Note: the PDK is modified. The flow below ran on ASAP7 with modified .lib files, in which the cells' delays, pin capacitances and power were randomly rescaled. The results are therefore not those of the original ASAP7. The other PDK files (.lef, .gds, wire RC) are unchanged.

--- src/rtl/skid_buffer.sv ---
// skid_buffer: two-entry valid/ready stage with registered ready and valid.
// Ports: clk_i, rst_i (sync, high); s_valid_i/s_ready_o/s_data_i producer side;
//        m_valid_o/m_ready_i/m_data_o consumer side; fill_o occupancy 0..2.
module skid_buffer #(
    parameter int G_DATA_SIZE = 8
) (
    input  logic                   clk_i,
    input  logic                   rst_i,
    input  logic                   s_valid_i,
    output logic                   s_ready_o,
    input  logic [G_DATA_SIZE-1:0] s_data_i,
    output logic                   m_valid_o,
    input  logic                   m_ready_i,
    output logic [G_DATA_SIZE-1:0] m_data_o,
    output logic [1:0]             fill_o
);

    typedef enum logic [1:0] {
        S_INIT,
        S_EMPTY,
        S_ONE,
        S_TWO
    } state_t;

    state_t state_q;
    state_t state_d;

    logic                   s_fire;
    logic                   m_fire;
    logic                   out_ld;
    logic                   out_from_skid;
    logic                   skid_ld;
    logic                   ready_d;
    logic                   valid_d;
    logic [1:0]             fill_d;
    logic [G_DATA_SIZE-1:0] skid_q;

    assign s_fire = s_valid_i & s_ready_o;
    assign m_fire = m_valid_o & m_ready_i;

    always_comb begin
        state_d       = state_q;
        out_ld        = 1'b0;
        out_from_skid = 1'b0;
        skid_ld       = 1'b0;
        unique case (state_q)
            S_INIT: begin
                state_d = S_EMPTY;
            end
            S_EMPTY: begin
                if (s_fire) begin
                    out_ld  = 1'b1;
                    state_d = S_ONE;
                end
            end
            S_ONE: begin
                if (s_fire && !m_fire) begin
                    skid_ld = 1'b1;
                    state_d = S_TWO;
                end else if (s_fire && m_fire) begin
                    out_ld = 1'b1;
                end else if (m_fire) begin
                    state_d = S_EMPTY;
                end
            end
            S_TWO: begin
                if (m_fire) begin
                    out_ld        = 1'b1;
                    out_from_skid = 1'b1;
                    state_d       = S_ONE;
                end
            end
        endcase
    end

    // Handshake outputs are decoded from the next state and registered,
    // so s_ready_o has no combinational dependence on m_ready_i.
    always_comb begin
        ready_d = 1'b0;
        valid_d = 1'b0;
        fill_d  = 2'd0;
        unique case (state_d)
            S_INIT: begin
                ready_d = 1'b0;
            end
            S_EMPTY: begin
                ready_d = 1'b1;
            end
            S_ONE: begin
                ready_d = 1'b1;
                valid_d = 1'b1;
                fill_d  = 2'd1;
            end
            S_TWO: begin
                valid_d = 1'b1;
                fill_d  = 2'd2;
            end
        endcase
    end

    always_ff @(posedge clk_i) begin
        if (rst_i) begin
            state_q   <= S_INIT;
            s_ready_o <= 1'b0;
            m_valid_o <= 1'b0;
            fill_o    <= 2'd0;
        end else begin
            state_q   <= state_d;
            s_ready_o <= ready_d;
            m_valid_o <= valid_d;
            fill_o    <= fill_d;
        end
    end

    // Data registers carry no reset; contents are qualified by m_valid_o.
    always_ff @(posedge clk_i) begin
        if (out_ld) begin
            m_data_o <= out_from_skid ? skid_q : s_data_i;
        end
        if (skid_ld) begin
            skid_q <= s_data_i;
        end
    end

endmodule

--- config.mk ---
export PLATFORM = asap7
export DESIGN_NAME = skid_buffer
export DESIGN_NICKNAME = d
export VERILOG_FILES = /design/src/rtl/skid_buffer.sv
export SDC_FILE = /design/constraint.sdc
export NUM_CORES = 1
export LEC_CHECK = 0
export BC_NLDM_LIB_FILES = /design/modified/asap7sc7p5t_AO_RVT_FF_nldm_211120.lib /design/modified/asap7sc7p5t_INVBUF_RVT_FF_nldm_220122.lib /design/modified/asap7sc7p5t_OA_RVT_FF_nldm_211120.lib /design/modified/asap7sc7p5t_SIMPLE_RVT_FF_nldm_211120.lib /design/modified/asap7sc7p5t_SEQ_RVT_FF_nldm_220123.lib
export BUFFER_PORTS_ARGS = -buffer_cell BUFx2_ASAP7_75t_R
export CORE_UTILIZATION = 50
export CORNER = BC
export CTS_CLUSTER_DIAMETER = 15
export CTS_CLUSTER_SIZE = 30
export DETAILED_ROUTE_END_ITERATION = 8
export GPL_TIMING_DRIVEN = 1
export PLACE_DENSITY = 0.85
export SKIP_CTS_REPAIR_TIMING = 1
export SYNTH_ARGS = -nofsm -noshare
export SYNTH_HDL_FRONTEND = slang
export SYNTH_SLANG_ARGS = --single-unit
--- constraint.sdc ---
# times in ps, capacitances in fF
create_clock -name clk_i -period 261 [get_ports clk_i]
set_input_delay 26.1 -clock clk_i [delete_from_list [all_inputs] [get_ports clk_i]]
set_output_delay 26.1 -clock clk_i [all_outputs]
set_load 5 [all_outputs]
--- asap7_excerpts/config.mk ---
# Excerpt of asap7/config.mk
# A value set with ?= is a default, which the design's own settings replace.
export DONT_USE_CELLS          = *x1p*_ASAP7* *xp*_ASAP7*
export DONT_USE_CELLS          += SDF* ICG*
export PLACE_DENSITY ?= 0.60
export MIN_ROUTING_LAYER       ?= M2
export MIN_CLK_ROUTING_LAYER   ?= M4
export MAX_ROUTING_LAYER       ?= M7
--- asap7_excerpts/tech.lef ---
# Excerpt of asap7/lef/asap7_tech_1x_201209.lef
LAYER M2
  TYPE ROUTING ;
  DIRECTION HORIZONTAL ;
  WIDTH 0.018 ;
  PITCH 0.045 0.036 ;
END M2
LAYER M3
  TYPE ROUTING ;
  DIRECTION VERTICAL ;
  PITCH 0.036 ;
  WIDTH 0.018 ;
END M3
LAYER M4
  TYPE ROUTING ;
  DIRECTION HORIZONTAL ;
  PITCH 0.048 ;
  WIDTH 0.024 ;
END M4
LAYER M5
  TYPE ROUTING ;
  DIRECTION VERTICAL ;
  PITCH 0.048 ;
  WIDTH 0.024 ;
END M5
LAYER M6
  TYPE ROUTING ;
  DIRECTION HORIZONTAL ;
  PITCH 0.064 ;
  WIDTH 0.032 ;
END M6
LAYER M7
  TYPE ROUTING ;
  DIRECTION VERTICAL ;
  PITCH 0.064 ;
  WIDTH 0.032 ;
  TYPE ROUTING ;
  DIRECTION VERTICAL ;
END M7
# Excerpt of asap7/lef/asap7sc7p5t_28_R_1x_220121a.lef
SITE asap7sc7p5t
  CLASS CORE ;
  SIZE 0.054 BY 0.270 ;
END asap7sc7p5t
--- asap7_excerpts/setRC.tcl ---
# Excerpt of asap7/setRC.tcl
# kohm/um and fF/um, for estimates until the routed wires are extracted.
set_layer_rc -layer M2 -resistance 4.62311E-02 -capacitance 1.84542E-01
set_layer_rc -layer M3 -resistance 3.63251E-02 -capacitance 1.53955E-01
set_layer_rc -layer M4 -resistance 2.03083E-02 -capacitance 1.89434E-01
set_layer_rc -layer M5 -resistance 1.93005E-02 -capacitance 1.71593E-01
set_layer_rc -layer M6 -resistance 1.18619E-02 -capacitance 1.76146E-01
set_layer_rc -layer M7 -resistance 1.25311E-02 -capacitance 1.47030E-01
set_wire_rc -signal -resistance 3.23151E-02 -capacitance 1.73323E-01
set_wire_rc -clock -resistance 5.13971E-02 -capacitance 1.44549E-01
--- asap7_excerpts/modified/cells.lib ---
/* modified .lib (not the original values) */
/* Excerpt of the modified library that the flow read. It holds, for a selection of cell families,
   the type with the most instances after synthesis. Some cells of the worst setup path after
   synthesis are included. Delay tables are given for some arcs of that path, cut to the rows and
   columns near its slews and loads. Of an arc's conditions, only those that set its delay on the
   path are kept. Further tables are examples, with their first few index points only. All files
   have the units and conditions of the first. Other cells, attributes and tables are omitted. */
/* /design/modified/asap7sc7p5t_AO_RVT_FF_nldm_211120.lib (modified) */
library (asap7sc7p5t_AO_RVT_FF_nldm_211120) {
  delay_model : table_lookup;
  capacitive_load_unit (1,ff);
  leakage_power_unit : "1pW";
  time_unit : "1ps";
  voltage_unit : "1V";
  nom_voltage : 0.77;
  lu_table_template (delay_template_7x7_x1) {
    variable_1 : input_net_transition;
    variable_2 : total_output_net_capacitance;
  }
  power_lut_template (power_template_7x7_x1) {
    variable_1 : input_transition_time;
    variable_2 : total_output_net_capacitance;
  }
  cell (AOI21x1_ASAP7_75t_R) {
    area : 0.11664;
    leakage_power () {
      value : 47.6676;
    }
    pin (Y) {
      direction : output;
      function : "(!A1 * !B) + (!A2 * !B)";
      max_capacitance : 23.04;
      timing () {
        related_pin : "A1";
        timing_sense : negative_unate;
        timing_type : combinational;
        cell_rise (delay_template_7x7_x1) {
          index_1 ("5, 10, 20");
          index_2 ("0.36, 0.72");
          values ( \
            "7.81826, 9.17572", \
            "9.04994, 10.559", \
            "10.7351, 12.4727" \
          );
        }
      }
      internal_power () {
        related_pin : "B";
        when : "(!A1 * !A2)";
        rise_power (power_template_7x7_x1) {
          index_1 ("5, 10");
          index_2 ("0.36, 0.72, 1.44");
          values ( \
            "0.37352, 0.379019, 0.384735", \
            "0.367234, 0.370285, 0.375667" \
          );
        }
      }
    }
    pin (A1) {
      direction : input;
      capacitance : 1.62412;
    }
    pin (A2) {
      direction : input;
      capacitance : 1.4276;
    }
    pin (B) {
      direction : input;
      capacitance : 1.62652;
    }
  }
}
/* /design/modified/asap7sc7p5t_INVBUF_RVT_FF_nldm_220122.lib (modified) */
library (asap7sc7p5t_INVBUF_RVT_FF_nldm_211120) {
  lu_table_template (delay_template_7x7_x1) {
    variable_1 : input_net_transition;
    variable_2 : total_output_net_capacitance;
  }
  cell (BUFx3_ASAP7_75t_R) {
    area : 0.08748;
    leakage_power () {
      value : 74.365;
    }
    pin (Y) {
      direction : output;
      function : "A";
      max_capacitance : 92.16;
      timing () {
        related_pin : "A";
        timing_sense : positive_unate;
        timing_type : combinational;
        cell_fall (delay_template_7x7_x1) {
          index_1 ("5, 10, 20");
          index_2 ("5.76, 11.52, 23.04");
          values ( \
            "16.3371, 21.0868, 30.0722", \
            "17.9293, 22.6809, 31.6799", \
            "20.984, 25.7483, 34.7401" \
          );
        }
      }
    }
    pin (A) {
      direction : input;
      capacitance : 0.735124;
    }
  }
  cell (INVx1_ASAP7_75t_R) {
    area : 0.04374;
    leakage_power () {
      value : 28.0499;
    }
    pin (Y) {
      direction : output;
      function : "!A";
      max_capacitance : 46.08;
      timing () {
        related_pin : "A";
        timing_sense : negative_unate;
        timing_type : combinational;
        cell_rise (delay_template_7x7_x1) {
          index_1 ("5, 10, 20");
          index_2 ("0.72, 1.44");
          values ( \
            "7.00136, 9.66353", \
            "8.99378, 11.9305", \
            "11.8134, 15.7143" \
          );
        }
      }
    }
    pin (A) {
      direction : input;
      capacitance : 0.711065;
    }
  }
}
/* /design/modified/asap7sc7p5t_OA_RVT_FF_nldm_211120.lib (modified) */
library (asap7sc7p5t_OA_RVT_FF_nldm_211120) {
  lu_table_template (delay_template_7x7_x1) {
    variable_1 : input_net_transition;
    variable_2 : total_output_net_capacitance;
  }
  power_lut_template (power_template_7x7_x1) {
    variable_1 : input_transition_time;
    variable_2 : total_output_net_capacitance;
  }
  cell (OA21x2_ASAP7_75t_R) {
    area : 0.10206;
    leakage_power () {
      value : 69.8519;
    }
    pin (Y) {
      direction : output;
      function : "(A1 * B) + (A2 * B)";
      max_capacitance : 92.16;
      timing () {
        related_pin : "B";
        timing_sense : positive_unate;
        timing_type : combinational;
        when : "(A1 * !A2)";
        cell_rise (delay_template_7x7_x1) {
          index_1 ("10, 20");
          index_2 ("1.44, 2.88");
          values ( \
            "17.9956, 20.6724", \
            "19.8782, 22.5512" \
          );
        }
      }
      internal_power () {
        related_pin : "B";
        when : "(!A1 * A2)";
        rise_power (power_template_7x7_x1) {
          index_1 ("5, 10");
          index_2 ("1.44, 2.88, 5.76");
          values ( \
            "0.298485, 0.312298, 0.327691", \
            "0.290374, 0.303271, 0.319482" \
          );
        }
      }
    }
    pin (A1) {
      direction : input;
      capacitance : 0.630724;
    }
    pin (A2) {
      direction : input;
      capacitance : 0.66146;
    }
    pin (B) {
      direction : input;
      capacitance : 0.649047;
    }
  }
}
/* /design/modified/asap7sc7p5t_SIMPLE_RVT_FF_nldm_211120.lib (modified) */
library (asap7sc7p5t_SIMPLE_RVT_FF_nldm_250407) {
  lu_table_template (delay_template_7x7) {
    variable_1 : input_net_transition;
    variable_2 : total_output_net_capacitance;
  }
  cell (AND4x2_ASAP7_75t_R) {
    area : 0.11664;
    cell_leakage_power : 47.0405;
    leakage_power () {
      value : 47.0405;
    }
    pin (Y) {
      direction : output;
      function : "(A * B * C * D)";
      max_capacitance : 92.16;
      timing () {
        related_pin : "A";
        timing_sense : positive_unate;
        timing_type : combinational;
        cell_rise (delay_template_7x7) {
          index_1 ("5, 10");
          index_2 ("1.44, 2.88, 5.76");
          values ( \
            "40.2933, 45.8299, 54.8297", \
            "42.2811, 47.8115, 56.8117" \
          );
        }
      }
    }
    pin (A) {
      direction : input;
      capacitance : 0.709396;
    }
    pin (B) {
      direction : input;
      capacitance : 0.662733;
    }
    pin (C) {
      direction : input;
      capacitance : 0.660276;
    }
    pin (D) {
      direction : input;
      capacitance : 0.679426;
    }
  }
  cell (NAND2x1_ASAP7_75t_R) {
    area : 0.08748;
    cell_leakage_power : 77.4042;
    leakage_power () {
      value : 77.4042;
    }
    pin (Y) {
      direction : output;
      function : "(!A) + (!B)";
      max_capacitance : 46.08;
      timing () {
        related_pin : "B";
        timing_sense : negative_unate;
        timing_type : combinational;
        cell_rise (delay_template_7x7) {
          index_1 ("5, 10, 20");
          index_2 ("0.72, 1.44, 2.88");
          values ( \
            "9.09523, 12.1357, 17.9247", \
            "11.3937, 14.4779, 20.2797", \
            "14.6675, 18.7464, 25.2066" \
          );
        }
      }
    }
    pin (A) {
      direction : input;
      capacitance : 1.11135;
    }
    pin (B) {
      direction : input;
      capacitance : 1.11297;
    }
  }
  cell (NOR3x1_ASAP7_75t_R) {
    area : 0.16038;
    cell_leakage_power : 33.4558;
    leakage_power () {
      value : 33.4558;
    }
    pin (Y) {
      direction : output;
      function : "(!A * !B * !C)";
      max_capacitance : 46.08;
      timing () {
        related_pin : "A";
        timing_sense : negative_unate;
        timing_type : combinational;
        cell_rise (delay_template_7x7) {
          index_1 ("5, 10, 20");
          index_2 ("0.72, 1.44");
          values ( \
            "10.7405, 14.0451", \
            "12.9219, 16.2708", \
            "15.6779, 20.0862" \
          );
        }
      }
    }
    pin (A) {
      direction : input;
      capacitance : 1.88015;
    }
    pin (B) {
      direction : input;
      capacitance : 1.8294;
    }
    pin (C) {
      direction : input;
      capacitance : 1.77793;
    }
  }
  cell (OR2x2_ASAP7_75t_R) {
    area : 0.08748;
    pin (Y) {
      direction : output;
      function : "(A) + (B)";
      max_capacitance : 92.16;
      timing () {
        related_pin : "A";
        timing_sense : positive_unate;
        timing_type : combinational;
        cell_fall (delay_template_7x7) {
          index_1 ("10, 20, 40, 80");
          index_2 ("2.88, 5.76, 11.52");
          values ( \
            "33.431, 40.1973, 52.1136", \
            "37.1202, 43.8789, 55.817", \
            "42.931, 49.8742, 61.9403", \
            "51.336, 58.5191, 70.8251" \
          );
        }
      }
    }
    pin (A) {
      direction : input;
      capacitance : 0.660237;
    }
    pin (B) {
      direction : input;
      capacitance : 0.657848;
    }
  }
  cell (OR4x2_ASAP7_75t_R) {
    area : 0.11664;
    cell_leakage_power : 71.207;
    leakage_power () {
      value : 71.207;
    }
    pin (Y) {
      direction : output;
      function : "(A) + (B) + (C) + (D)";
      max_capacitance : 92.16;
    }
    pin (A) {
      direction : input;
      capacitance : 0.755496;
    }
    pin (B) {
      direction : input;
      capacitance : 0.706066;
    }
    pin (C) {
      direction : input;
      capacitance : 0.703435;
    }
    pin (D) {
      direction : input;
      capacitance : 0.724172;
    }
  }
}
/* /design/modified/asap7sc7p5t_SEQ_RVT_FF_nldm_220123.lib (modified) */
library (asap7sc7p5t_SEQ_RVT_FF_nldm_220123) {
  lu_table_template (delay_template_7x7) {
    variable_1 : input_net_transition;
    variable_2 : total_output_net_capacitance;
  }
  power_lut_template (passive_power_template_7x1) {
    variable_1 : input_transition_time;
  }
  cell (DFFHQNx1_ASAP7_75t_R) {
    area : 0.2916;
    leakage_power () {
      value : 119.051;
    }
    pin (QN) {
      direction : output;
      function : "IQN";
      max_capacitance : 46.08;
      timing () {
        related_pin : "CLK";
        timing_sense : non_unate;
        timing_type : rising_edge;
        cell_fall (delay_template_7x7) {
          index_1 ("5, 10");
          index_2 ("1.44, 2.88, 5.76");
          values ( \
            "44.0205, 51.1256, 62.0234", \
            "45.9, 53.0069, 63.9034" \
          );
        }
      }
    }
    pin (CLK) {
      direction : input;
      capacitance : 0.459369;
      internal_power () {
        when : "(!D * !QN)";
        fall_power (passive_power_template_7x1) {
          index_1 ("5, 10, 20");
          values ( \
            "1.04381, 1.03539, 1.02789" \
          );
        }
      }
    }
    pin (D) {
      direction : input;
      capacitance : 0.546788;
    }
    ff (IQN,IQNN) {
      clocked_on : "CLK";
      next_state : "!D";
    }
  }
}
(results with the modified .lib)
Cells and area after synthesis, for the excerpt's cell types.
Instances and area: DFFHQNx1 (count 21, total area 6.124 um2); INVx1 (count 21, total area 0.919 um2); OA21x2 (count 17, total area 1.735 um2); AOI21x1 (count 9, total area 1.050 um2); NAND2x1 (count 9, total area 0.787 um2); OR4x2 (count 6, total area 0.700 um2); AND4x2 (count 4, total area 0.467 um2); BUFx3 (count 3, total area 0.262 um2); NOR3x1 (count 1, total area 0.160 um2); OR2x2 (count 1, total area 0.087 um2); other types (15) (count 28, total area 3.193 um2); all cells (count 120, total area 15.484 um2).

Slew, load and delay along the worst setup path after synthesis. No wires, ideal clock.

Path kind: register to register. Launch clock arrival: 0.0 ps.

Arc by arc: DFFHQNx1 (arc CLK to QN, edge in and out rise to fall, input slew 0.0 ps, fanout 5, load capacitance 4.06 fF, arc delay 53.7 ps); OR2x2 (arc A to Y, edge in and out fall to fall, input slew 37.2 ps, fanout 3, load capacitance 3.19 fF, arc delay 42.9 ps); OR4x1 (arc D to Y, edge in and out fall to fall, input slew 21.3 ps, fanout 1, load capacitance 0.74 fF, arc delay 46.2 ps); BUFx3 (arc A to Y, edge in and out fall to fall, input slew 17.2 ps, fanout 7, load capacitance 7.41 fF, arc delay 21.5 ps); BUFx3 (arc A to Y, edge in and out fall to fall, input slew 15.4 ps, fanout 10, load capacitance 7.52 fF, arc delay 21.0 ps); NAND2x1 (arc B to Y, edge in and out fall to rise, input slew 15.5 ps, fanout 1, load capacitance 0.65 fF, arc delay 12.8 ps); OA21x2 (arc B to Y, edge in and out rise to rise, input slew 19.2 ps, fanout 1, load capacitance 0.55 fF, arc delay 18.1 ps).

Arrival: 216.2 ps. Data required time: 242.5 ps. Slack: 26.3 ps.

(results with the modified .lib)
==> reports/qor.yml <==
sta:
  fin_skew_ps: 2.03
  drv_slew: 0
  min_period_ps: 240
  final_hold_viol_count: 0
  rsz0062_at_grt: "false"
  fin_setup_tns_ps: 0
  finalSetupViolCount: 0
  slew_headroom: 0.744
  worst_pin_slew_ps: 81.9
  fin_crit_sh: 0.920
  clock.fmax_ghz: 4.16
setup_path:
  crit_path_end_kind: "flop"
  crit_type: "flop to flop"
  crit_arrival_ps: 265
  required_ps: 286
  r2r-start: "m_valid_o"
  critPathMaxFanout: 16
  start_kind: "flop"
  rrSetupSlack_ps: 21
  r2r-end: "skid_q[6]"
  ff2ff_path_depth: 5
  startpoint: "m_valid_o"
routing:
  viasPerCell: 5.61
  drc: 0
  ant_nets: 0
  wl_m3_um: 104
  vias: 1038
  wl_um: 233
  firstDrtPassIters: 2
  drt_iter0_markers: 7
  drt-wirelength-per-cell_um: 1.26
  routed-wl-m4_um: 20
  m2_length_um: 97
global_route:
  track_usage: 0.0533
  grt.overflow.total: 0
  grt_pass1_vias: 1019
  grt_max_degree: 17
  grt_pass1_wl_um: 408
clock_network:
  cts-root-buf: "BUFx2"
  clockBufferDepth: 2
  clkSlewWorstSetupHoldPaths_ps: 23
  cts_tree: "done"
  clock_latency_ps: 33
  cts.sinks: 21
  htree_levels: 1
  numCtsBuffers: 3
worst_hold_path:
  hp-start: "s_data_i[0]"
  min_path_cells: 2
  min_to: "skid_q[0]"
  hold_path_class: "primary input to flop"
die:
  dieArea_sq_um: 57.2
  ios: 24
  start_util: 0.521
  die_x_um: 7.56
  rows: 20
  core_area_sq_um: 29.7
  fp.dieH_um: 7.56
place:
  globalplace.congestion: 0.470
  place_hpwl_um: 187
  port_buffers: 23
logic_synthesis:
  yosysSeqAreaShare: 0.395
  synth_fp_nets: 132
  synth_top_area_frac: 0.395
  synth_top_cell_by_area: "DFFHQNx1"
  yosys_warnings: 1
  syn_area_per_cell_sq_um: 0.129
  netlist_instances: 120
  synth_area_sq_um: 15.5
  yosys.cell_types.count: 25
  ys_seq_elements: 21
  synth.area.top_cells: "DFFHQNx1 (40%), OA21x2 (11%), AOI21x1 (6.8%)"
status:
  status: "finished, final reports clean"
final_layout:
  synthToLayoutAreaGrowth_pct: 17.3
  nets: 158
  layout_common_cells: "BUFx2 (28), INVx1 (21), DFFHQNx1 (21), OA21x2 (17)"
  diodes: 0
  final_common_cell: "BUFx2"
  drive_gt1_frac: 0.476
pwr:
  power_leakage_nw: 7.62
  powerDensity_nw_per_um2: 24000
  totalPowerFinal_mw: 0.436
  vdd_drop_max_mv: 9.39
job:
  max_cap_violations: 0
[how the worst max path moves through the flow]
| stage | to | depth (start not counted) | slack [ps] |
|---|---|---|---|
| final | skid_q[6] | 5 | 21 |
| after global routing | m_data_o[6] | 3 | 15 |
| after CTS | skid_q[6] | 5 | 22 |
| after detailed placement | m_data_o[6] | 3 | 18 |
| after global placement | skid_q[1] | 5 | 21 |
| after floorplan | skid_q[5] | 6 | 26 |
[report_power, final]
part           switching [mW]  internal (mW)  leakage, nW  total (mW)
Clock                  0.0330         0.0367       0.0992      0.0698
Combinational          0.0590         0.0695         5.13       0.128
Sequential             0.0154          0.222         2.39       0.237
[state kept, by name, indices dropped and copies added (netlist names)]
signal     cells
m_data_o       8
state_q        1
s_ready_o      1
fill_o         2
m_valid_o      1
skid_q         8
[cell usage after synthesis, drive strengths merged]
library cell	number
AO21	1
INV	24
AOI21	9
BUF	8
OAI21	1
NAND3	1
OA211	1
DFFHQN	21
NOR3	1
AND3	3
AND4	8
OR2	1
NAND2	9
OR3	1
OA21	17
OR4	11
AOI221	1
AND2	2
[layout make-up]
type | instances | area, sq um
inverter | 24 | 1.11
clock buffer | 4 | 0.292
tap | 40 | 1.17
timing repair buffer | 29 | 2.19
fill | 153 | 11.6
sequential | 21 | 6.12
multi-input combinational | 67 | 7.29
[critical path, stage by stage, from the launching register on]
cell,delay [ps]
DFFHQNx1,71
OR2x2,48
OR4x1,47
BUFx3,27
NAND2x1,18
OA21x2,19
[metal layers]
layer  track usage  share of wire  vias up
M2           0.122           0.42      513
M3          0.0972           0.45       56
M6               0              0        0
M4          0.0185          0.086       16
M7               0              0        -
M5          0.0247          0.043        0
M1               -              -      453
[cell families (layout without fill, tap and decap cells)]
kind of cell / count (synthesis) / after routing / share of synthesized area
AND/OR/NAND/NOR: 37 / 37 / 0.257
flip-flops: 21 / 21 / 0.395
AO/OA/AOI/OAI: 30 / 30 / 0.214
buffers and inverters: 32 / 57 / 0.134
[metrics by stage]
| step | hold WS (ps) | utilization | setup slack (ps) | cell area [sq um] | std cells |
|---|---|---|---|---|---|
| global placement | 38.1 | 0.599 | 21.4 | 17.8 | 180 |
| finish | 4.21 | 0.611 | 20.8 | 18.2 | 185 |
| detailed placement | 38.6 | 0.599 | 18.4 | 17.8 | 180 |
| floorplan | 19.9 | - | 26.3 | 15.5 | 120 |
| global route | 2.45 | 0.611 | 14.6 | 18.2 | 185 |
| CTS | -0.329 | 0.608 | 22.5 | 18.1 | 184 |
Note: power is estimated with default switching activity, not from simulation.
